<file path="src/rtl/ir_cmd_decoder.sv">
// Qualifies held NEC words from irReceiver and turns each new stable word into one action.
// Execute pulses appear STABLE_CYCLES clocks after the change is sampled; there is no backpressure.
module ir_cmd_decoder #(
  parameter int          STABLE_CYCLES = 1024,
  parameter logic [15:0] ADDR          = 16'h20DF,
  parameter logic [15:0] UP_CODE       = 16'h02FD,
  parameter logic [15:0] DOWN_CODE     = 16'h827D,
  parameter logic [15:0] LEFT_CODE     = 16'hE01F,
  parameter logic [15:0] RIGHT_CODE    = 16'h609F,
  parameter logic [15:0] START_CODE    = 16'h0000
) (
  input  logic        CLOCK_50,
  input  logic        reset_n,
  input  logic [31:0] word,
  input  logic        game_tick,
  input  logic        game_active,
  input  logic        dir_clear,
  output logic [1:0]  dir,
  output logic        start_pulse,
  output logic        dir_reject,
  output logic        cmd_err
);

  typedef enum logic [1:0] {WAIT, QUALIFY, LOCKED} state_t;

  localparam logic [15:0] LAST_CNT = 16'(STABLE_CYCLES - 1);

  state_t      state;
  logic [31:0] word_r;
  logic [15:0] stab_cnt;
  logic [1:0]  pend_dir;

  logic       execute;
  logic       addr_ok;
  logic       is_start;
  logic       is_dir;
  logic [1:0] new_dir;
  logic [1:0] ref_dir;
  logic       reversal;

  always_comb begin
    is_dir  = 1'b1;
    new_dir = 2'b11;
    if (word[15:0] == UP_CODE)         new_dir = 2'b00;
    else if (word[15:0] == DOWN_CODE)  new_dir = 2'b01;
    else if (word[15:0] == LEFT_CODE)  new_dir = 2'b10;
    else if (word[15:0] == RIGHT_CODE) new_dir = 2'b11;
    else                               is_dir  = 1'b0;
  end

  assign execute  = (state == QUALIFY) && (word == word_r) && (stab_cnt == LAST_CNT);
  assign addr_ok  = (word[31:16] == ADDR);
  assign is_start = (word[15:0] == START_CODE);
  // A tick in the same cycle commits pend_dir, so the reversal test must be against it.
  assign ref_dir  = game_tick ? pend_dir : dir;
  assign reversal = (new_dir == {ref_dir[1], ~ref_dir[0]});

  always_ff @(posedge CLOCK_50 or negedge reset_n) begin
    if (!reset_n) begin
      state       <= WAIT;
      word_r      <= '0;
      stab_cnt    <= '0;
      pend_dir    <= 2'b11;
      dir         <= 2'b11;
      start_pulse <= 1'b0;
      dir_reject  <= 1'b0;
      cmd_err     <= 1'b0;
    end else begin
      start_pulse <= 1'b0;
      dir_reject  <= 1'b0;
      cmd_err     <= 1'b0;
      word_r      <= word;

      if (word != word_r) begin
        stab_cnt <= '0;
        state    <= QUALIFY;
      end else if (state == QUALIFY && !execute) begin
        stab_cnt <= stab_cnt + 16'd1;
      end else if (execute) begin
        state <= LOCKED;
      end

      if (game_tick) dir <= pend_dir;

      if (execute) begin
        if (!addr_ok)        cmd_err     <= 1'b1;
        else if (is_start)   start_pulse <= 1'b1;
        else if (is_dir) begin
          if (game_active && !dir_clear) begin
            if (reversal) dir_reject <= 1'b1;
            else          pend_dir   <= new_dir;
          end
        end else             cmd_err     <= 1'b1;
      end

      // New game: direction clear wins over both the tick and any execute.
      if (dir_clear) begin
        dir      <= 2'b11;
        pend_dir <= 2'b11;
      end
    end
  end

endmodule

</file>
<file path="config.mk">
export PLATFORM = ihp-sg13g2
export DESIGN_NAME = ir_cmd_decoder
export DESIGN_NICKNAME = d
export VERILOG_FILES = /design/src/rtl/ir_cmd_decoder.sv
export SDC_FILE = /design/constraint.sdc
export NUM_CORES = 1
export LEC_CHECK = 0
export BUFFER_PORTS_ARGS = -buffer_cell sg13g2_buf_4
export CAP_MARGIN = 20
export CORE_MARGIN = 20
export CORE_UTILIZATION = 45
export DETAILED_ROUTE_END_ITERATION = 10
export PLACE_DENSITY_LB_ADDON = 0.3
export SLEW_MARGIN = 40
export SYNTH_ARGS = -nofsm -noshare
export SYNTH_HDL_FRONTEND = slang
export SYNTH_SLANG_ARGS = --single-unit
</file>
<file path="constraint.sdc">
create_clock -name CLOCK_50 -period 1.8 [get_ports CLOCK_50]
set_input_delay 0.18 -clock CLOCK_50 [delete_from_list [all_inputs] [get_ports CLOCK_50]]
set_output_delay 0.18 -clock CLOCK_50 [all_outputs]
set_load 0.02 [all_outputs]
</file>
* Word-level counts from Yosys, hierarchy flattened
Cells that the tools add are included.
** Word-level totals
- Logic and storage cells :: 72
- Output and inout port bits :: 5
- Register bits :: 57
- Bits of input ports :: 37
** Operators by class
- Add/subtract/negate cells :: 1
- Eq/ne operators :: 13
- Bitwise logic cells :: 1
- Muxes and demuxes :: 34
- Reduce and logical (&&, ||, !) cells :: 15
** Operators with widths (count)
- $eq 16x10->1 const B :: 2
- $eq 16x16->1 const B :: 2
- $eq 32x32->1 :: 1
- $mux 16 :: 2
- $ne 32x32->1 :: 1
- $mux 2 :: 14
- $mux 1 :: 18
- $add 16x1->16 const B :: 1
- $eq 16x14->1 const B :: 1
- $eq 16x15->1 const B :: 1
- $logic_not 16->1 :: 1
- $reduce_bool 2->1 :: 6
- $ne 2x2->1 const B :: 3
- $reduce_and 6->1 :: 1
- $logic_and 1x1->1 :: 4
- $eq 2x1->1 const B :: 1
- $eq 2x2->1 :: 1
- $logic_not 1->1 :: 2
- $reduce_and 2->1 :: 1
- $not 1->1 :: 1

* Longest topological paths before layout
Gate-level depths: netlist of the first run.
- Depth in word-level cells :: 12
- Gate-level depth with buffers :: 8
- Gate-level depth less buffers :: 7

* Least setup slack after synthesis of the first run
OpenSTA, ideal clock, no wires.
- Kind :: input-to-reg
- From :: input word[3]
- To :: register pend_dir[0]
- Data required time :: 1.683 ns
- Stages :: 7
- Setup time :: 0.117 ns
- Buffers on the path :: 0
- Path slack :: 0.440 ns
- Arrival time :: 1.244 ns
- Cell sequence :: nand4_1 > nor4_2 > nand4_1 > and3_1 > o21ai_1 > and4_1 > a21o_1
** On the way
- Longest elaborated chain between the ends :: 11
- Elaborated cells between the ends (all ways) :: 28
- Those cells by class :: 8 x eq/ne; 14 x mux; 6 x reduce/logical
** Ends and longest elaborated chain
- start: declaration :: line 14 : input logic [31:0] word,
- $eq 16x16->1 :: line 46 : else if (word[15:0] == LEFT_CODE) new_dir = 2'b10;
- $mux 1 :: line 46
- $mux 2 :: line 45 : else if (word[15:0] == DOWN_CODE) new_dir = 2'b01;
- $mux 2 :: line 44 : if (word[15:0] == UP_CODE) new_dir = 2'b00;
- $mux 2 :: line 90 : if (reversal) dir_reject <= 1'b1;
- $mux 2 :: line 89 : if (game_active && !dir_clear) begin
- $mux 2 :: line 88 : else if (is_dir) begin
- $mux 2 :: line 87 : else if (is_start) start_pulse <= 1'b1;
- $mux 2 :: line 86 : if (!addr_ok) cmd_err <= 1'b1;
- $mux 2 :: line 85 : if (execute) begin
- $mux 2 :: line 97 : if (dir_clear) begin
- end signal: assignment :: line 91 : else pend_dir <= new_dir;
- end: declaration :: line 31 : logic [1:0] pend_dir;
Several ways; a longest one is shown, not always the timed one. The select of a mux whose other input is x is not followed.
A chain may end at the register's enable or synchronous reset.

* Final worst setup path of the first run
- From :: input word[10]
- To :: register pend_dir[1]
** On the way
- Longest elaborated chain between the ends :: 10
- Elaborated cells between the ends (all ways) :: 28
- Those cells by class :: 8 x eq/ne; 14 x mux; 6 x reduce/logical
** Ends and longest elaborated chain (line)
- $eq 16x16->1 :: 45
- $mux 2 :: 45
- $mux 2 :: 44
- $mux 2 :: 90
- $mux 2 :: 89
- $mux 2 :: 88
- $mux 2 :: 87
- $mux 2 :: 86
- $mux 2 :: 85
- $mux 2 :: 97
Several ways; a longest one is shown, not always the timed one. The select of a mux whose other input is x is not followed.

==> impl_results.md, run 1 <==
* CTS tree: built
* RSZ-0062 raised after global routing: false
* Mapped Area at 0.00471 mm²
* Complex-gate fraction of the synthesized area at 3.04%
* Leakage at 278 nW
* Fraction of the mapped netlist area in simple logic gates at 20.4%
* Fillers at 489
* Layout Utilization at 63.5%
* Antenna Cells at 0
* Largest net degree at the start of global routing at 17
* Non-filler cells, final at 342
* CP required at around 2.0 ns
* Yosys top cell by area: dfrbpq_1
* Clock-pin slew on the worst setup and hold paths at 0.03 ns
* FF+latch area at roughly 0.0028 mm²
* Synth Register Bits at 57
* Sequential share of power at 58.5%
* Total routed wirelength at 8.21 mm
* First-pass GRT wire length at 13.0 mm
* Reg2reg setup slack at 0.33 ns
* Worst R2R Path Depth at 6
* Clk buf depth at 2
* Die ar. at 0.0202 mm²
* Total power at 0.00296 W
* Pint at approximately 0.0025 W
* Share of cells above drive strength 1 at a little under a fifth
* Most common flop cell mapped by yosys: dfrbpq_1
* Die width at around 140 µm
* Core region area at 0.0100 mm²
* Status: complete, but fails checks
* Placer congestion estimate at slightly below 0.5
* TNS Setup at 0 ns
* Die Y at between 100 and 150 µm
* Vias per cell at 5.71
* Initial DRC Count at 90
* Mux contribution to synthesized area at 0%
* Clock network fraction of design power at 35.4%
* Rows at 26
* CP startpoint kind: input pin
* Setup WS pre-CTS at 0.116 ns
* DR pass1 iterations at 4
* Area grow syn2layout at 34.9%
* Max Slew Vio Count at 0
* # IOs at 42
* Failing checks: max-fanout violations
* Metal3 wire length at 3.55 mm
* Post-synth cell types at 27
* CP endpoint kind: flop
* Area contributors post-synth: dfrbpq_1 59%, xnor2_1 13%, nand4_1 3.2%
* Cell count after placement at 284
* CTS sink cnt at 57
* Total Routing Usage GR at 6.03%
* Number of setup violations in the final report at 0
* CP max FO at 4
* Starting Density at 47.1%
* Pwr/cell area at roughly 470 mW/mm²
* Max-fanout violation count at 1
* Tapcell Cnt at 0
* Vias in the first global route at 2,089
* Ys Warns at 1
* Worst clock skew at 0.00380 ns
* Area occupied by multi-input gates at 0.00182 mm²
* DRC violations left at 0
* Crit path DAT at 1.87 ns
* Routed Antenna Nets at 0
* Comb pwr share at between 6 and 7%
* Highest routed layer: Metal4
* Largest family of logic cells by synthesized area: simple AND/OR/NAND/NOR gates
* Yosys top cell area share at 59.3%
* PortBufs at between 40 and 50
* Fmax at 607 MHz
* Post-CTS sizing at 0
* Metal2 WL at 4.50 mm
* Nets at 374
* Number of max-cap violations at 0
* CP max stage cell: dlygate4sd3_1
* Syn_nets at 269
* Slowest stage delay, CP at 0.36 ns
* Metal4 wire len at 159 µm
* Min Tclk post-route at 1.65 ns
* Via count at ~2,000
* Cell Chain, Critical Path: dlygate4sd3_1 > buf_4 > or3_1 > nor4_2 > nand4_1 > and3_1 > o21ai_1 > and4_1 > a21o_1
* H-Tree Depth at 4
* Register area share after synthesis at 59.3%
* Switching power share of the total at 15.2%
* Most frequent cells after synthesis: 57 x dfrbpq_1, 41 x xnor2_1, 18 x nor2_1
* Xor-xnor portion of the synthesized cell area at 15.1%
* Worst R2R Start: stab_cnt[2]
* Mapped Cells at 232
* Critical path type: in2reg
* Worst hold path class: in2async
* Final worst path period share at 91.6%
* GRT overflow at 0
* Most common cell in the netlist: dfrbpq_1
* Clk Latency, worst-skew pair at ~0.33 ns
* Post-DP HPWL at 6.08 mm
* Max VDD drop at 4480 µV
* NetSw at 0.000448 W
* CTS root buf: buf_4
* Final WS setup at about 0.15 ns
* Actual slew at the worst max-slew pin at 0.307 ns
* Initial antenna violation count at 0
* Critical R2R Capture: pend_dir[1]
* Worst rel slew slack at 87.8%
* Final Hold Fails at 0
* Syn Area/Cell at 20.3 µm²
* CTS Buf Count at 17
* WL/cell at 24.0 µm
## layout by cell type (no fill, tap or decap), drive strengths merged
cell type / n
nand3b: 1
nand3: 8
nor3: 4
buf: 74
dlygate4sd3: 32
or3: 1
nor4: 14
nand2b: 1
and4: 3
o21ai: 5
nand2: 13
a21o: 4
and3: 5
xor2: 8
or2: 2
nor2: 18
nor2b: 2
inv: 21
xnor2: 41
and2: 6
or4: 3
a22oi: 1
a21oi: 4
nand4: 14
dfrbpq: 57
## metrics by stage
stage	cell area [µm²]	hold slack, ns
2_1_floorplan	4710	0.212
3_3_place_gp	5380	0.280
3_5_place_dp	5380	0.282
4_1_cts	6340	0.0217
5_1_grt	6350	0.000460
6_report	6350	0.0280
## final cells by class
cell class	instances	share of cell area [%]
Sequential cell	57	44.0
Clock inverter	7	0.600
Multi-Input combinational cell	158	28.6
Clock buffer	17	6.17
Timing Repair Buffer	89	19.5
Inverter	14	1.20
## cell families (layout without fill, tap and decap cells)
kind of cell,Yosys count,in the layout
AOI/OAI and AO/OA,14,14
xor gates and xnor gates,49,49
buffers and inverters,17,127
DFF,57,57
and+or+nand+nor,95,95
## critical path: cells and delay by family
family / cells / cell delay [ns]
simple gates: 5 / 0.99
buf+inv: 2 / 0.44
compound gates: 2 / 0.24
## layer usage
metal | vias up | track usage [%]
Metal5 | - | 0
Metal4 | 0 | 0
Metal3 | 26 | 8.97
Metal2 | 867 | 16.0
Metal1 | 1059 | -
## state kept, by name (all words and copies together), names as in the netlist
| register | flops |
|---|---|
| dir | 2 |
| dir_reject | 1 |
| pend_dir | 2 |
| word_r | 32 |
| state | 2 |
| cmd_err | 1 |
| start_pulse | 1 |
| stab_cnt | 16 |
## power groups by stage
stage	combinational [W]	clock, W	sequential, W
floorplan	0.0000436	0	0.00174
global placement	0.000132	0	0.00174
detailed placement	0.000134	0	0.00174
CTS	0.000179	0.00106	0.00173
global route	0.000195	0.00112	0.00173
finish	0.000179	0.00105	0.00173
## timing repair
| item | CTS | global route |
|---|---|---|
| hold buffers | 32 | 0 |
| endpoints found under the hold margin | 32 | 0 |
| setup buffers | 0 | 2 |
| setup endpoints to repair | 0 | 2 |
## worst max path at each step
| stage | start | endpoint | slack, ns | cells past startpoint |
|---|---|---|---|---|
| finish | word[10] | pend_dir[1] | 0.15 | 9 |
| global route | word[11] | pend_dir[1] | 0.06 | 9 |
| CTS | word[3] | pend_dir[1] | 0.06 | 9 |
| detailed placement | word[3] | pend_dir[1] | 0.12 | 8 |
| global placement | word[3] | pend_dir[0] | 0.24 | 8 |
| floorplan | word[3] | pend_dir[0] | 0.44 | 7 |
Note: power is estimated with default switching activity, not from simulation.
==> run 2, diff against run 1 <==
--- a/config.mk
+++ b/config.mk
@@ -7,6 +7,8 @@
 export LEC_CHECK = 0
 export BUFFER_PORTS_ARGS = -buffer_cell sg13g2_buf_4
 export CAP_MARGIN = 20
+export CELL_PAD_IN_SITES_DETAIL_PLACEMENT = 1
+export CELL_PAD_IN_SITES_GLOBAL_PLACEMENT = 1
 export CORE_MARGIN = 20
 export CORE_UTILIZATION = 45
 export DETAILED_ROUTE_END_ITERATION = 10
==> run 2 against run 1 <==
Effect of this change:
- the run still ends with max-fanout violations unresolved
- cell count decreased by 0.29%
- non-clock buffer count decreased by 1
- critical path depth unchanged
- wire length increased by 31%
- maximum frequency decreased by 2.5%
- register-to-register slack got worse by 0.12 ns
- critical endpoint is now pend_dir[0]
==> impl_results.md, run 2 (same netlist as run 1, synthesis figures left out) <==
* PortBufs at 41 (unchanged)
* CTS Buf Count at 17 (unchanged)
* Starting Density at 47.1% (unchanged)
* Number of setup violations in the final report at 0 (unchanged)
* Largest regs: word_r x32, stab_cnt x16 (unchanged)
* Worst clock skew at 0.00828 ns (was 0.00380 ns)
* CP startpoint kind: input pin (unchanged)
* Pint at 0.00251 W (about the same)
* Worst R2R Start: state[0] (was stab_cnt[2])
* Initial DRC Count at 123 (was 90)
* TNS Setup at 0 ns (unchanged)
* Worst R2R Path Depth at 7 (was 6)
* Nets at 373 (was 374)
* Failing checks: max-fanout violations (unchanged)
* Largest register FFs at 32 (unchanged)
* Post-CTS sizing at 0 (unchanged)
* Initial antenna violation count at 0 (unchanged)
* Setup WS pre-CTS at 0.141 ns (was 0.116 ns)
* CP endpoint kind: flop (unchanged)
* Area grow syn2layout at 34.8% (was 34.9%)
* Tapcell Cnt at 0 (unchanged)
* Antenna Cells at 0 (unchanged)
* Core region area at 0.0100 mm² (unchanged)
* Post-DP HPWL at 6.83 mm (was 6.08 mm)
* # IOs at 42 (unchanged)
* Final worst path period share at 93.9% (was 91.6%)
* H-Tree Depth at 4 (unchanged)
* Vias per cell at 6.11 (was 5.71)
* Critical path type: in2reg (unchanged)
* GRT overflow at 0 (unchanged)
* Share of cells above drive strength 1 at 18.8% (was 19.0%)
* CTS tree: built (unchanged)
* Most frequent cells in the layout: 57 x dfrbpq_1, 43 x buf_4, 41 x xnor2_1, 32 x dlygate4sd3_1, 21 x inv_1 (was 57 x dfrbpq_1, 42 x buf_4, 41 x xnor2_1, 32 x dlygate4sd3_1, 21 x inv_1)
* Fmax at 592 MHz (was 607 MHz)
* Placer congestion estimate at 0.491 (was 0.486)
* Pwr/cell area at 471 mW/mm² (was 465 mW/mm²)
* Die Y at 142 µm (unchanged)
* CP max FO at 4 (unchanged)
* Die width at 142 µm (unchanged)
* DRC violations left at 0 (unchanged)
* DR pass1 iterations at 4 (unchanged)
* Total routed wirelength at 10.8 mm (was 8.21 mm)
* WL/cell at 31.5 µm (was 24.0 µm)
* Clock network fraction of design power at 35.8% (was 35.4%)
* CTS root buf: buf_4 (unchanged)
* First-pass GRT wire length at 16.5 mm (was 13.0 mm)
* Worst rel slew slack at 86.2% (was 87.8%)
* Largest net degree at the start of global routing at 17 (unchanged)
* Clk buf depth at 2 (unchanged)
* Number of max-cap violations at 0 (unchanged)
* CTS sink cnt at 57 (unchanged)
* Max-fanout violation count at 1 (unchanged)
* NetSw at 0.000486 W (was 0.000448 W)
* Die ar. at 0.0202 mm² (unchanged)
* CP required at 2.01 ns (was 2.02 ns)
* Routed Antenna Nets at 0 (unchanged)
* Largest reg by FF count: word_r (unchanged)
* Final Hold Fails at 0 (unchanged)
* Worst hold path class: in2async (unchanged)
* Most common cell after layout, fill and taps aside: dfrbpq_1 (unchanged)
* RSZ-0062 raised after global routing: false (unchanged)
* Via count at 2,085 (was 1,952)
* Comb pwr share at 6.4% (was 6.1%)
* Clk Latency, worst-skew pair at 0.33 ns (about the same)
* Final WS setup at 0.110 ns (was 0.152 ns)
* Total Routing Usage GR at 7.79% (was 6.03%)
* Crit path DAT at 1.90 ns (was 1.87 ns)
* Rows at 26 (unchanged)
* Sequential share of power at 57.8% (was 58.5%)
* Max Slew Vio Count at 0 (unchanged)
* Fillers at 590 (was 489)
* Min Tclk post-route at 1.69 ns (was 1.65 ns)
* Status: complete, but fails checks (unchanged)
* CP Capture Point: pend_dir[0] (was pend_dir[1])
* Actual slew at the worst max-slew pin at 0.347 ns (was 0.307 ns)
* Switching power share of the total at 16.3% (was 15.2%)
* Max VDD drop at 7890 µV (was 4480 µV)
* Vias in the first global route at 2,269 (was 2,089)
* Leakage at 243 nW (was 278 nW)
* Critical R2R Capture: stab_cnt[5] (was pend_dir[1])
* Clock-pin slew on the worst setup and hold paths at 0.03 ns (about the same)
* Critical Path Source: word[11] (was word[10])
* Reg2reg setup slack at 0.21 ns (was 0.33 ns)
run 2: cell count changes in the layout (fill, tap and decap cells not counted):
cell   previous run  this run
buf_2             2         0
buf_4            42        43
run 2: critical path: stages:
cell and delay, ns:
dlygate4sd3_1 0.37, buf_4 0.09, or3_1 0.20, nor4_2 0.22, nand4_1 0.23, and3_1 0.14
o21ai_1 0.17, and4_1 0.21, a21o_1 0.08
run 2: stage by stage:
step / power, W / instance area (µm²) / std cells / utilization (%) / hold WS, ns
floorplan: 0.00179 / 4710 / 232 / - / 0.212
global placement: 0.00188 / 5370 / 283 / 53.7 / 0.281
detailed placement: 0.00188 / 5370 / 283 / 53.7 / 0.282
CTS: 0.00298 / 6330 / 339 / 63.3 / 0.0394
global route: 0.00308 / 6350 / 341 / 63.5 / 0.0255
finish: 0.00299 / 6350 / 341 / 63.5 / 0.0458
run 2: how the worst min path moves through the flow:
stage / from / end / slack [ns]
final: reset_n / word_r[14] / 0.05
after global routing: reset_n / word_r[12] / 0.03
after CTS: reset_n / word_r[12] / 0.04
after detailed placement: word[16] / word_r[16] / 0.28
after global placement: word[16] / word_r[16] / 0.28
after floorplan: word[0] / word_r[0] / 0.21
run 2: routing by layer:
metal	up-vias	track usage, %	wire length [µm]
Metal1	1064	-	-
Metal5	-	0	0
Metal2	990	22.2	6520
Metal4	0	0.444	268
Metal3	31	10.1	3960
run 2: cell type report:
cell class,count,area (µm²),area share (%)
multi-input cells,158,1820,28.6
flip-flops and latches,57,2790,44.0
clock buffers,17,392,6.17
repair buffers,88,1230,19.4
inverters,14,76.2,1.20
clock inverters,7,38.1,0.600
run 2: power groups by stage:
stage	registers, W	logic, W	clock network (W)
after global routing	0.00173	0.000204	0.00114
after detailed placement	0.00174	0.000137	0
after floorplan	0.00174	0.0000436	0
after global placement	0.00174	0.000134	0
after CTS	0.00173	0.000183	0.00107
final	0.00173	0.000191	0.00107
run 2: what timing repair did:
item	4_1_cts	5_1_grt
setup buffers	0	2
hold buffers	32	0
endpoints found under the setup margin	0	2
endpoints found under the hold margin	32	0
